File: src/rtl/inv_pipe_pkg.sv
// Shared definitions for the inv_pipe block: size limits, counter width,
// the reset value of the invert mask and the parity helper.
// Optional feature macro used by the block: INV_PIPE_PARITY_EN.
package inv_pipe_pkg;

  // Widest data word and deepest pipeline the block is built for.
  localparam int WIDTH_MAX = 64;
  localparam int DEPTH_MAX = 8;

  // Width of the delivered-word counter.
  localparam int CNT_W = 16;

  typedef logic [CNT_W-1:0] cnt_t;

  // After reset every data bit is inverted, so the block behaves as a plain NOT.
  localparam logic [WIDTH_MAX-1:0] MASK_RESET = '1;

  // Even parity: the returned bit makes the total count of ones even.
  // Zero-extension of narrower words does not change the result.
  function automatic logic even_parity(input logic [WIDTH_MAX-1:0] v);
    return ^v;
  endfunction

endpackage

File: src/rtl/inv_pipe_stage.sv
// One elastic pipeline stage: a data register plus a valid bit with a
// valid/ready handshake on each side. The stage accepts a new word whenever it
// is empty or its current word leaves in the same cycle, so a chain of these
// runs at one word per cycle with no bubbles.
module inv_pipe_stage #(
  parameter int W = 8
) (
  input  logic         clk,
  input  logic         rst_n,
  input  logic         in_valid,
  output logic         in_ready,
  input  logic [W-1:0] in_data,
  output logic         out_valid,
  input  logic         out_ready,
  output logic [W-1:0] out_data
);

  logic         valid_q;
  logic [W-1:0] data_q;
  logic         load;

  // Room for a word when empty, or when the held word advances this cycle.
  assign in_ready  = !valid_q || out_ready;
  assign load      = in_valid && in_ready;
  assign out_valid = valid_q;
  assign out_data  = data_q;

  // Capture the upstream word or drain the held word to the next stage.
  always_ff @(posedge clk or negedge rst_n) begin
    if (!rst_n) begin
      // NOTE: the data register is reset along with the valid bit so the output word reads zero out of reset.
      valid_q <= 1'b0;
      data_q  <= '0;
    end else begin
      // NOTE: non-blocking updates let every stage see its neighbour's pre-edge value, so a word moves one stage per edge.
      if (load) begin
        valid_q <= 1'b1;
        data_q  <= in_data;
      end else if (out_ready) begin
        valid_q <= 1'b0;
      end
    end
  end

endmodule

File: src/rtl/inv_pipe.sv
// inv_pipe: DEPTH-stage elastic pipeline that XORs each accepted word with a
// programmable invert mask on entry to stage 0 and then carries it unchanged
// to the output. Counts delivered words and reports whether any stage is busy.
// Optional feature: define INV_PIPE_PARITY_EN to add out_parity, the even
// parity of the processed word, computed at stage 0 and carried with it.
module inv_pipe
  import inv_pipe_pkg::*;
#(
  parameter int WIDTH = 8,
  parameter int DEPTH = 2
) (
  input  logic             clk,
  input  logic             rst_n,
  input  logic             in_valid,
  output logic             in_ready,
  input  logic [WIDTH-1:0] in_data,
  input  logic             mask_we,
  input  logic [WIDTH-1:0] mask_data,
  output logic             out_valid,
  input  logic             out_ready,
  output logic [WIDTH-1:0] out_data,
  output logic [CNT_W-1:0] xfer_cnt,
`ifdef INV_PIPE_PARITY_EN
  output logic             out_parity,
`endif
  output logic             busy
);

  // Stage count held inside the supported range.
  localparam int N_STAGES = (DEPTH < 1) ? 1 : ((DEPTH > DEPTH_MAX) ? DEPTH_MAX : DEPTH);

  // Payload carried through the stages: the data word, plus its parity bit on top when enabled.
`ifdef INV_PIPE_PARITY_EN
  localparam int PW = WIDTH + 1;
`else
  localparam int PW = WIDTH;
`endif

  localparam logic [WIDTH-1:0] MASK_INIT = MASK_RESET[WIDTH-1:0];

  logic [WIDTH-1:0]    mask_q;
  logic [WIDTH-1:0]    masked;
  logic [PW-1:0]       head_payload;
  logic [N_STAGES-1:0] stage_valid;
  cnt_t                cnt_q;
  logic                deliver;

  // Invert mask; a word accepted on the load edge still sees the old mask
  // because stage 0 samples the register's pre-edge value.
  always_ff @(posedge clk or negedge rst_n) begin
    if (!rst_n) begin
      mask_q <= MASK_INIT;
    end else if (mask_we) begin
      mask_q <= mask_data;
    end
  end

  assign masked = in_data ^ mask_q;

  // Build the stage-0 payload from the masked word (and its parity).
  always_comb begin
    // NOTE: default the whole vector first so every bit is assigned on every path and no latch is inferred.
    head_payload            = '0;
    head_payload[WIDTH-1:0] = masked;
`ifdef INV_PIPE_PARITY_EN
    head_payload[WIDTH]     = even_parity(WIDTH_MAX'(masked));
`endif
  end

  // Stage chain. Each generate block owns its own link signals so the ready
  // path from the output back to stage 0 is a plain chain of separate nets.
  for (genvar k = 0; k < N_STAGES; k++) begin : g_stage
    logic          up_valid;
    logic          up_ready;
    logic [PW-1:0] up_data;
    logic          dn_valid;
    logic          dn_ready;
    logic [PW-1:0] dn_data;

    if (k == 0) begin : g_head
      assign up_valid = in_valid;
      assign up_data  = head_payload;
    end else begin : g_link
      assign up_valid = g_stage[k-1].dn_valid;
      assign up_data  = g_stage[k-1].dn_data;
    end

    if (k == N_STAGES - 1) begin : g_tail
      assign dn_ready = out_ready;
    end else begin : g_next
      assign dn_ready = g_stage[k+1].up_ready;
    end

    inv_pipe_stage #(
      .W (PW)
    ) u_stage (
      .clk       (clk),
      .rst_n     (rst_n),
      .in_valid  (up_valid),
      .in_ready  (up_ready),
      .in_data   (up_data),
      .out_valid (dn_valid),
      .out_ready (dn_ready),
      .out_data  (dn_data)
    );

    assign stage_valid[k] = dn_valid;
  end

  assign in_ready  = g_stage[0].up_ready;
  assign out_valid = g_stage[N_STAGES-1].dn_valid;
  assign out_data  = g_stage[N_STAGES-1].dn_data[WIDTH-1:0];
`ifdef INV_PIPE_PARITY_EN
  assign out_parity = g_stage[N_STAGES-1].dn_data[WIDTH];
`endif

  assign deliver = out_valid && out_ready;
  assign busy    = |stage_valid;

  // Delivered-word counter; wraps naturally at the top of its range.
  always_ff @(posedge clk or negedge rst_n) begin
    if (!rst_n) begin
      cnt_q <= '0;
    end else if (deliver) begin
      cnt_q <= cnt_q + cnt_t'(1);
    end
  end

  assign xfer_cnt = cnt_q;

endmodule

File: config.mk
export PLATFORM = asap7
export DESIGN_NAME = inv_pipe
export DESIGN_NICKNAME = d
export VERILOG_FILES = /design/src/rtl/inv_pipe_pkg.sv /design/src/rtl/inv_pipe_stage.sv /design/src/rtl/inv_pipe.sv
export SDC_FILE = /design/constraint.sdc
export NUM_CORES = 1
export LEC_CHECK = 0
export BUFFER_PORTS_ARGS = -buffer_cell BUFx2_ASAP7_75t_R
export CORE_UTILIZATION = 55
export CORNER = TC
export CTS_CLUSTER_SIZE = 30
export DETAILED_ROUTE_END_ITERATION = 8
export PLACE_DENSITY = 0.81
export SETUP_SLACK_MARGIN = 5.0
export SLEW_MARGIN = 20
export SYNTH_ARGS = -nofsm -noshare
export SYNTH_HDL_FRONTEND = slang
export SYNTH_SLANG_ARGS = --single-unit
File: constraint.sdc
# times in ps, capacitances in fF
create_clock -name clk -period 295 [get_ports clk]
set_clock_uncertainty 20 [all_clocks]
set_input_delay 14.75 -clock clk [delete_from_list [all_inputs] [get_ports clk]]
set_output_delay 14.75 -clock clk [all_outputs]
set_load 10 [all_outputs]
Word-level counts from Yosys, hierarchy flattened
Cells that the tools add are included.
{"block": "word_totals", "in_bits": 21, "ff_bits": 42, "output_inout_bits": 27, "word_cells": 22}
{"block": "op_classes", "n_addsub": 1, "mux": 4, "reduce_logical": 10, "bitwise_logic": 1}
{"operator": "adder 16 x 1 -> 16 bit, second input constant", "count": 1}
{"operator": "XOR 8 bit", "count": 1}
{"operator": "two-way mux 1 bit", "count": 4}
{"operator": "nonzero test 2 bit", "count": 2}
{"operator": "logical AND 1 bit", "count": 3}
{"operator": "logical NOT 1 bit", "count": 2}
{"operator": "logical OR 1 bit", "count": 2}
{"operator": "OR reduction 2 bit", "count": 1}

Depth between registers and ports, before layout
Gate-level depths: netlist of run 1.
{"block": "logic_depth", "depth_word": 5, "ltp_mapped": 7, "ltp_nobuf": 4}

Modules after synthesis
A second synthesis of run 1 with hierarchy kept.
{"block": "unflattened", "cells_unflattened": 191, "hier_area_um2": 30.443}
{"module": "inv_pipe", "instances": 1, "area_each_um2": 17.409, "cells_each": 105}
{"module": "inv_pipe_stage", "instances": 2, "area_each_um2": 6.517, "cells_each": 43}

Worst setup path before layout of run 1
No wires, ideal clock.
{"block": "synth_timing", "kind": "register to register", "startpoint": "register g_stage[1].u_stage.valid_q", "endpoint": "register g_stage[1].u_stage.data_q[5]", "path_slack_ps": -4.7, "t_arrival_ps": 259.6, "synth_period_minus_slack_ps": 299.7, "path_stages_with_launch": 7, "setup_time_ps": 20.0, "cell_sequence": "DFFASRHQNx1 > BUFx3 > INVx1 > AOI21x1 > BUFx3 > NAND2x1 > OA21x2"}
{"block": "synth_between", "elab_chain_len": 3}
{"item": "start, declared", "line": "inv_pipe_stage.sv:18", "rtl": "logic valid_q;"}
{"item": "start signal, assigned", "line": "inv_pipe_stage.sv:32", "rtl": "valid_q <= 1'b0;"}
{"item": "start signal, assigned", "line": "inv_pipe_stage.sv:37", "rtl": "valid_q <= 1'b1;"}
{"item": "start signal, assigned", "line": "inv_pipe_stage.sv:40", "rtl": "valid_q <= 1'b0;"}
{"item": "logical NOT 1 bit", "line": "inv_pipe_stage.sv:23", "rtl": "assign in_ready = !valid_q || out_ready;"}
{"item": "logical OR 1 bit", "line": "inv_pipe_stage.sv:23"}
{"item": "logical AND 1 bit", "line": "inv_pipe_stage.sv:24", "rtl": "assign load = in_valid && in_ready;"}
{"item": "end signal, assigned", "line": "inv_pipe_stage.sv:38", "rtl": "data_q <= in_data;"}
{"item": "end, declared", "line": "inv_pipe_stage.sv:19", "rtl": "logic [W-1:0] data_q;"}
Every way passes these cells.
A chain may end at the register's enable or synchronous reset.

Final worst setup path of run 1
{"block": "layout_timing", "startpoint": "register cnt_q[2] (netlist: xfer_cnt[2])", "endpoint": "register cnt_q[7] (netlist: xfer_cnt[7])"}
{"block": "layout_between", "elab_chain_len": 1}
{"item": "start, declared", "line": "inv_pipe.sv:45", "rtl": "cnt_t cnt_q;"}
{"item": "start signal, assigned", "line": "inv_pipe.sv:125", "rtl": "cnt_q <= cnt_q + cnt_t'(1);"}
{"item": "adder 16 x 1 -> 16 bit", "line": "inv_pipe.sv:125"}
Every way passes these cells.

==> impl_metrics.csv, run 1 <==
group,metric,value,unit
setup_path,rrSetupSlack,17,ps
grt,grt_max_degree,24,
setup_path,setup.worst_path.start_class,"register",
grt,groute.layer.m2.usage,17.1,%
clocking,clock_tree_from_tritoncts,"done",
drt,number_of_drc_markers_in_iteration_0,23,
floorplan,die-area,84.7,um^2
grt,grt_util_m3,17.4,%
floorplan,core.rowCount,26,
cells_and_area,nets,345,
drt,route.final.wire_length,533,um
yosys,netlist_area,28.5,um^2
yosys,synth-seq-cells,42,
hold_path,holdCritPathClass,"in2reg",
setup_path,critical_path.max_fanout,5,
clocking,ctsLongestPathBuffers,2,
yosys,post_synth_inst_count,176,
power_and_ir_drop,switchingPower,0.000265,W
yosys,syn_avg_cell_area,0.162,um^2
setup_path,r2r.worst_path.cells,5,
hold_path,hold_path.startpoint,"mask_data[2]",
clocking,ctsRootBufferMaster,"BUFx2",
power_and_ir_drop,vdd_ir_drop_max,3.81,mV
yosys,synth.yosys.warnings,1,
cells_and_area,post_route_cells_drive_above_1_share,44.9,%
sta,fin_crit,278,ps
drt,num_vias,2056,
clocking,post_cts.repair.setup_buffers,0,
sta,setup_violations,0,
setup_path,worstReg2RegEnd,"xfer_cnt[7]$_DFFE_PN0P_",
drt,route.detailed.vias_per_inst,5.45,
setup_path,crit-reg2reg-launch,"xfer_cnt[2]$_DFFE_PN0P_",
sta,max_slew.worst_pin.slew,131,ps
cells_and_area,post-route-util,79.8,%
cells_and_area,insertedDiodeCount,0,
floorplan,die_y,9.20,um
grt,grt_pass1_vias,1979,
drt,postRouteAntennaNets,0,
sta,maxClockFrequency,3600,MHz
clocking,cts_repair_resize_count,0,
clocking,clock_sinks,42,
sta,final.setup.tns,0,ps
yosys,yosysUniqueCellTypes,20,
clocking,tritoncts_buffers,5,
cells_and_area,layout_commonest_cell,"BUFx2",
sta,slew_headroom,58.9,%
drt,detail_route.first_pass.iterations,4,
power_and_ir_drop,power.share.sequential,37.3,%
sta,fin_crit_share,94.2,%
setup_path,path_class,"reg2reg",
power_and_ir_drop,power.density,15300,mW/mm^2
clocking,clk-insertion-delay-late,54,ps
floorplan,io_pins,48,
clocking,clkTransAtPathRegs,40,ps
hold_path,holdPathEnd,"mask_q[2]$_DFFE_PN1P_",
power_and_ir_drop,internal_power,0.000345,W
grt,top_usage_layer,"M3",
setup_path,crit_required,310,ps
sta,hold_viol,0,
drt,wire_length_per_cell,1.41,um
placement,gp_congestion,0.522,
setup_path,crit_path_end_kind,"register",
power_and_ir_drop,total_leakage_power,25.1,nW
flow_run,max_cap_violations,0,
drt,drc_errors,0,
grt,overflow_left_after_global_routing,0,
grt,gr-usage-m4,2.52,%
sta,timing_max_transition_violations_final,0,
setup_path,crit_arrival,293,ps
yosys,seq_area_frac_synth,55.8,%
cells_and_area,areaGrowthSynthToFinish,39.9,%
grt,grt_pass1_wl,891,um
sta,rsz0062_at_grt,"no",
placement,io_buffers,47,
placement,dp.final_hpwl,348,um
hold_path,worst_hold_path.num_cells,5,
floorplan,core-area,50.0,um^2
power_and_ir_drop,clkPwrFrac,16.8,%
floorplan,initial_utilization,57.1,%
power_and_ir_drop,p_sw_share,43.5,%
power_and_ir_drop,share_comb_of_total_power,45.9,%
clocking,cts_htree_levels,2,
grt,grt_use_total,8.19,%
floorplan,die_width,9.20,um
cells_and_area,most-common-layout-cells,"107 x BUFx2, 42 x DFFASRHQNx1, 42 x TIEHIx1",
run_status,run_status,"completed",
cell families (layout without fill, tap and decap cells):
family	Yosys count	after routing	share of synthesized area, %
xor+xnor	22	22	12.6
simple gates	49	49	15.8
other cells	1	42	0.153
buf+inv	34	142	6.38
compound gates	28	28	9.30
flops	42	42	55.8
per-layer routing:
| layer | wire length, um | up-vias |
|---|---|---|
| M4 | 47 | 32 |
| M6 | 0 | 0 |
| M1 | - | 795 |
| M5 | 23 | 0 |
| M2 | 176 | 1098 |
| M3 | 285 | 131 |
| M7 | 0 | - |
metrics by stage:
stage,worst slack (ps),std cells,hold slack [ps],cell area (um^2),power (W)
6_report,17.1,377,2.77,39.9,0.000610
5_1_grt,9.27,377,1.71,39.9,0.000626
4_1_cts,12.6,376,2.53,39.9,0.000609
3_5_place_dp,16.9,314,13.0,35.1,0.000499
3_3_place_gp,22.3,314,13.0,35.1,0.000496
2_1_floorplan,26.7,217,-31.9,30.4,0.000444
critical path, stage by stage (launching register included):
cell,delay [ps]
DFFASRHQNx1,72
OR3x1,34
OR4x1,46
BUFx3,30
OR4x1,43
XNOR2x1,14
cell usage after synthesis:
master | number | share of area, %
DFFASRHQNx1 | 42 | 56
INVx1 | 27 | 4.1
AO21x1 | 17 | 5.2
NOR2x1 | 17 | 5.2
XNOR2x2 | 17 | 9.6
NAND2x1 | 10 | 3.1
OA21x2 | 8 | 2.9
OR3x1 | 8 | 2.5
OR4x1 | 7 | 2.5
XNOR2x1 | 5 | 3.1
BUFx3 | 4 | 1.2
AND2x2 | 2 | 0.61
BUFx2 | 2 | 0.51
OAI21x1 | 2 | 0.82
OR2x2 | 2 | 0.61
OR5x1 | 2 | 0.82
AND2x4 | 1 | 0.51
AOI21x1 | 1 | 0.41
BUFx6f | 1 | 0.51
TIEHIx1 | 1 | 0.15
worst max-delay path by stage:
stage	depth (start not counted)	slack [ps]	end	startpoint
after floorplan	4	27	xfer_cnt[14]$_DFFE_PN0P_	xfer_cnt[8]$_DFFE_PN0P_
final	5	17	xfer_cnt[7]$_DFFE_PN0P_	xfer_cnt[2]$_DFFE_PN0P_
after global placement	5	22	xfer_cnt[7]$_DFFE_PN0P_	xfer_cnt[1]$_DFFE_PN0P_
after detailed placement	5	17	xfer_cnt[7]$_DFFE_PN0P_	xfer_cnt[2]$_DFFE_PN0P_
after CTS	5	13	xfer_cnt[6]$_DFFE_PN0P_	xfer_cnt[2]$_DFFE_PN0P_
after global routing	5	9	xfer_cnt[7]$_DFFE_PN0P_	xfer_cnt[2]$_DFFE_PN0P_
registers in the layout (all words and copies together) (netlist names):
name	count
g_stage.u_stage.out_data	16
mask_q	8
xfer_cnt	16
g_stage.u_stage.out_valid	2
cell type report:
type                       count  area (um^2)
sequential                    42         15.9
multi-input combinational     99         10.8
fill                         216         10.1
timing repair buffer         107         7.87
tie                           42         1.84
tap                           52         1.52
inverter                      27         1.20
clock buffer                   7        0.773
clock inverter                 1       0.0729
what timing repair did:
item | CTS | global route
endpoints found under the setup margin | 0 | 1
hold buffers | 54 | 1
hold endpoints to repair | 49 | 1
power groups by stage:
stage	clock network, W	registers, W	logic (W)
2_1_floorplan	0	0.000231	0.000214
3_3_place_gp	0	0.000232	0.000265
3_5_place_dp	0	0.000233	0.000266
4_1_cts	0.000102	0.000228	0.000280
5_1_grt	0.000106	0.000230	0.000290
6_report	0.000102	0.000228	0.000280
Note: power is estimated with default switching activity, not from simulation.
==> inputs of run 2 (changes only) <==
Settings changed: PLACE_DENSITY 0.81 to 0.91.
==> impl_metrics.csv, run 2 (synthesized netlist as in run 1, its figures left out) <==
group,metric,value,unit
floorplan,die_width,9.20,um
grt,overflow_left_after_global_routing,0,
grt,grt_pass1_vias,2113,
drt,num_vias,2218,
clocking,tritoncts_buffers,5,
placement,dp.final_hpwl,360,um
sta,max_slew.worst_pin.slew,151,ps
drt,route.detailed.vias_per_inst,5.90,
drt,wire_length_per_cell,1.64,um
power_and_ir_drop,internal_power,0.000331,W
clocking,clock_tree_from_tritoncts,"done",
floorplan,die_y,9.20,um
cells_and_area,insertedDiodeCount,0,
clocking,cts_htree_levels,2,
placement,numPlacedInstances,314,
power_and_ir_drop,vdd_ir_drop_max,3.42,mV
power_and_ir_drop,power.density,15100,mW/mm^2
sta,setup_violations,0,
hold_path,hold_path.startpoint,"mask_data[0]",
placement,io_buffers,47,
setup_path,worstPathCellList,"OR3x1 > OR4x2 > OR5x1 > XNOR2x2",
floorplan,core-area,50.0,um^2
power_and_ir_drop,total_leakage_power,24.5,nW
cells_and_area,nets,345,
grt,grt_max_degree,35,
setup_path,worstSetupStartpoint,"xfer_cnt[2]$_DFFE_PN0P_",
cells_and_area,sequential_cell_area,15.9,um^2
setup_path,r2r.worst_path.cells,4,
drt,drc_errors,0,
setup_path,timing.critical_path.slowest_cell_delay,68,ps
power_and_ir_drop,power.share.sequential,37.2,%
cells_and_area,instances_no_fill,376,
clocking,clock_sinks,42,
sta,hold_viol,0,
power_and_ir_drop,p_sw_share,44.7,%
cells_and_area,fill_cells,189,
sta,slew_headroom,52.8,%
clocking,ctsLongestPathBuffers,2,
setup_path,critical_path.max_fanout,11,
setup_path,rrSetupSlack,9,ps
floorplan,core.rowCount,26,
power_and_ir_drop,share_comb_of_total_power,50.4,%
grt,grt_pass1_wl,992,um
floorplan,io_pins,48,
cells_and_area,areaGrowthSynthToFinish,38.9,%
hold_path,holdCritPathClass,"in2reg",
cells_and_area,combined_area_of_the_multi_input_logic_cells,10.8,um^2
cells_and_area,layout_commonest_cell,"BUFx2",
drt,detail_route.first_pass.iterations,2,
setup_path,crit_path_end_kind,"register",
drt,postRouteAntennaNets,0,
hold_path,holdPathEnd,"mask_q[0]$_DFFE_PN1P_",
clocking,clkTransAtPathRegs,35,ps
run_status,run_status,"completed",
sta,maxClockFrequency,3500,MHz
power_and_ir_drop,clkPwrFrac,12.4,%
sta,fin_crit_share,96.9,%
setup_path,crit_required,313,ps
placement,gp_congestion,0.523,
sta,timing_max_transition_violations_final,0,
setup_path,crit-reg2reg-launch,"xfer_cnt[2]$_DFFE_PN0P_",
power_and_ir_drop,switchingPower,0.000268,W
setup_path,setup.worst_path.start_class,"register",
clocking,ctsRootBufferMaster,"BUFx2",
drt,route.final.wire_length,617,um
hold_path,worst_hold_path.num_cells,5,
sta,rsz0062_at_grt,"no",
floorplan,die-area,84.7,um^2
setup_path,worstReg2RegEnd,"xfer_cnt[14]$_DFFE_PN0P_",
sta,fin_crit,286,ps
flow_run,max_cap_violations,0,
cells_and_area,most-common-layout-cells,"107 x BUFx2, 42 x DFFASRHQNx1, 42 x TIEHIx1",
floorplan,initial_utilization,57.1,%
setup_path,critical-path-slowest-cell,"DFFASRHQNx1",
sta,final.setup.tns,0,ps
setup_path,path_class,"reg2reg",
setup_path,crit_arrival,304,ps
grt,grt_use_total,9.32,%
clocking,clk-insertion-delay-late,54,ps
cells_and_area,post_route_cells_drive_above_1_share,45.1,%
drt,number_of_drc_markers_in_iteration_0,26,
==> run 2: changes by cell type in the layout (fill, tap and decap cells not counted) <==
cell / change
BUFx10: -2
BUFx3: +2
INVx3: -1
OR4x1: -1
OR4x2: +1
==> run 2: worst max-delay path, delay by kind of cell, from the launching register on <==
family | cells | cell delay (ps)
DFF | 1 | 68
xor gates and xnor gates | 1 | 30
and+or+nand+nor | 3 | 149
==> run 2: layer usage <==
metal	wire, um	up-vias	track usage (%)	part of all wire (%)
M7	0	-	0	0
M5	33	0	3.97	5.3
M2	180	1177	17.5	29
M4	69	41	3.04	11
M3	333	207	20.7	54
M6	0	0	0	0
M1	-	793	-	-
==> run 2: power groups by stage <==
stage | combinational, W | sequential [W] | clock [W]
after global placement | 0.000274 | 0.000226 | 0
after floorplan | 0.000214 | 0.000231 | 0
after CTS | 0.000291 | 0.000223 | 0.0000739
after detailed placement | 0.000277 | 0.000228 | 0
after global routing | 0.000311 | 0.000224 | 0.0000789
final | 0.000302 | 0.000223 | 0.0000746
==> run 2: metrics by stage <==
step | hold slack [ps] | total power (W) | cell area (um^2) | utilization [%] | worst slack (ps)
2_1_floorplan | -31.9 | 0.000444 | 30.4 | - | 26.7
3_3_place_gp | 13.1 | 0.000500 | 35.1 | 70.1 | 13.0
3_5_place_dp | 14.0 | 0.000505 | 35.1 | 70.1 | 5.74
4_1_cts | 2.75 | 0.000588 | 39.5 | 78.9 | 6.91
5_1_grt | 1.73 | 0.000614 | 39.7 | 79.3 | 7.90
6_report | 4.65 | 0.000599 | 39.7 | 79.3 | 9.23
==> run 2: final cells by class <==
cell class,instances,area share (%)
Inverter,27,3.01
Tap cell,52,3.82
Timing Repair Buffer,107,19.9
Sequential cell,42,40.1
Multi-Input combinational cell,99,27.2
Tie cell,42,4.63
Clock buffer,7,1.29
==> run 2: worst max-delay path by stage <==
stage	end	slack, ps	depth (start not counted)
2_1_floorplan	xfer_cnt[14]$_DFFE_PN0P_	27	4
3_5_place_dp	xfer_cnt[11]$_DFFE_PN0P_	6	4
5_1_grt	xfer_cnt[14]$_DFFE_PN0P_	8	4
3_3_place_gp	xfer_cnt[11]$_DFFE_PN0P_	13	4
6_report	xfer_cnt[14]$_DFFE_PN0P_	9	4
4_1_cts	xfer_cnt[14]$_DFFE_PN0P_	7	4
==> run 2: what timing repair did <==
item	CTS	global route
gates resized for setup	1	0
setup buffers	0	2
setup endpoints to repair	2	2
endpoints found under the hold margin	53	0
hold buffers	53	0
==> inputs of run 3 (changes only) <==
Settings changed: CORE_UTILIZATION 55 to 27, PLACE_DENSITY 0.91 to 0.57.
==> impl_metrics.csv, run 3 (synthesized netlist as in run 1, its figures left out) <==
group,metric,value,unit
drt,drc_errors,0,
setup_path,path_class,"reg2reg",
drt,route.detailed.vias_per_inst,4.93,
floorplan,die-area,151,um^2
floorplan,die_y,12.3,um
drt,number_of_drc_markers_in_iteration_0,38,
grt,overflow_left_after_global_routing,0,
power_and_ir_drop,power.share.sequential,38.5,%
floorplan,die_width,12.3,um
placement,pre_cts_ws,4.89,ps
setup_path,crit_arrival,301,ps
sta,final.setup.tns,0,ps
drt,num_vias,2000,
sta,fin_crit_share,95.7,%
floorplan,initial_utilization,28.0,%
setup_path,critPathBufInv,1,
placement,gp_congestion,0.506,
grt,grt_pass1_vias,1977,
sta,timing_max_transition_violations_final,0,
setup_path,crit_required,313,ps
drt,detail_route.first_pass.iterations,2,
clocking,clkTransAtPathRegs,42,ps
setup_path,critical-path-slowest-cell,"DFFASRHQNx1",
sta,slew_headroom,57.6,%
sta,fin_crit,282,ps
drt,postRouteAntennaNets,0,
drt,wl_m4,38,um
power_and_ir_drop,switchingPower,0.000268,W
clocking,ctsLongestPathBuffers,2,
drt,wire_length_per_cell,1.27,um
clocking,tritoncts_buffers,5,
floorplan,core-area,102,um^2
run_status,run_status,"completed",
setup_path,crit_path_end_kind,"register",
cells_and_area,nets,352,
placement,io_buffers,47,
floorplan,core.rowCount,37,
cells_and_area,most-common-layout-cells,"114 x BUFx2, 42 x DFFASRHQNx1, 42 x TIEHIx1",
clocking,post_cts.repair.setup_buffers,0,
power_and_ir_drop,total_leakage_power,25.2,nW
setup_path,worstPathCellList,"OR3x1 > OR4x2 > BUFx3 > OR4x1 > XNOR2x1",
power_and_ir_drop,vdd_ir_drop_max,3.63,mV
power_and_ir_drop,p_sw_share,45.4,%
drt,route.final.wire_length,517,um
sta,max_slew.worst_pin.slew,136,ps
setup_path,timing.critical_path.slowest_cell_delay,73,ps
placement,dp.final_hpwl,375,um
sta,rsz0062_at_grt,"no",
power_and_ir_drop,internal_power,0.000321,W
clocking,clock_sinks,42,
clocking,clock_tree_from_tritoncts,"done",
drt,dr_wl_m3,249,um
clocking,ctsRootBufferMaster,"BUFx2",
grt,grt_pass1_wl,884,um
clocking,clk-insertion-delay-late,56,ps
cells_and_area,insertedDiodeCount,0,
cells_and_area,post_route_cells_drive_above_1_share,46.4,%
setup_path,setup.worst_path.start_class,"register",
cells_and_area,areaGrowthSynthToFinish,43.2,%
grt,grt_max_degree,28,
power_and_ir_drop,share_comb_of_total_power,47.8,%
power_and_ir_drop,clkPwrFrac,13.8,%
setup_path,critical_path.max_fanout,9,
floorplan,io_pins,48,
grt,grt_use_total,4.50,%
sta,final_critical_path_setup_slack,12.6,ps
setup_path,critical-path-top-delay-family,"simple AND/OR/NAND/NOR gates",
cells_and_area,layout_commonest_cell,"BUFx2",
cells_and_area,fill_cells,531,
sta,setup_violations,0,
drt,wl_m2,203,um
flow_run,max_cap_violations,0,
clocking,cts_htree_levels,2,
sta,maxClockFrequency,3540,MHz
power_and_ir_drop,total_power,0.000589,W
power_and_ir_drop,power.density,14400,mW/mm^2
sta,hold_viol,0,
hold_path,holdCritPathClass,"in2reg",
[run 3: cell types whose count changed in the layout (fill, tap and decap cells not counted), sizes merged]
cell  change
BUF       +5
INV       +3
[run 3: repair_timing]
item / CTS / global route
pin swaps: 0 / 1
setup endpoints to repair: 1 / 2
gates resized for setup: 1 / 0
hold endpoints to repair: 46 / 1
cloned: 0 / 0
hold buffers: 61 / 1
[run 3: per-layer routing]
metal | vias up | global-route usage (%) | share of wire, %
M7 | - | 0 | 0
M6 | 0 | 0 | 0
M5 | 0 | 1.62 | 5.0
M4 | 32 | 1.89 | 7.4
M3 | 95 | 9.17 | 48
M2 | 1067 | 9.38 | 39
M1 | 806 | - | -
[run 3: layout make-up]
class,count,area (um^2),share of cell area [%]
repair buffers,114,8.38,20.5
inverters,27,1.20,2.92
well taps,74,2.16,5.28
tie cells,42,1.84,4.49
clock buffers,5,0.365,0.892
multi-input cells,99,10.8,26.4
flip-flops and latches,42,15.9,38.9
clock inverters,3,0.248,0.606
[run 3: per-stage QoR]
stage	instance area [um^2]	instances	hold slack, ps	util [%]
after global routing	40.9	406	4.19	40.1
after global placement	35.7	336	13.4	35.0
final	40.9	406	9.29	40.1
after floorplan	30.4	217	-31.9	-
after CTS	40.8	405	1.40	40.0
after detailed placement	35.7	336	14.6	35.0
[run 3: path summary, 6_finish.rpt]
path                                     startpoint                                    endpoint  slack [ps]  cells past startpoint
min in group asynchronous                     rst_n    g_stage[1].u_stage.out_valid$_DFFE_PN0P_          13                      6
max in group asynchronous                     rst_n                       mask_q[0]$_DFFE_PN1P_         168                      5
max                         xfer_cnt[1]$_DFFE_PN0P_                    xfer_cnt[15]$_DFFE_PN0P_          13                      5
max reg2reg                 xfer_cnt[1]$_DFFE_PN0P_                    xfer_cnt[15]$_DFFE_PN0P_          13                      5
min reg2reg                xfer_cnt[15]$_DFFE_PN0P_                    xfer_cnt[15]$_DFFE_PN0P_          44                      2
min                                      in_data[6]  g_stage[0].u_stage.out_data[6]$_DFFE_PN0P_           9                      5
[run 3: power groups by stage]
stage	registers, W	clock network, W	logic, W
finish	0.000227	0.0000810	0.000281
floorplan	0.000231	0	0.000214
global route	0.000230	0.0000893	0.000292
detailed placement	0.000233	0	0.000267
global placement	0.000232	0	0.000267
CTS	0.000227	0.0000831	0.000283
[run 3: worst register-to-register path: stages (launching register included)]
cell and delay, ps:
DFFASRHQNx1 73, OR3x1 34, OR4x2 55, BUFx3 30
OR4x1 41, XNOR2x1 14
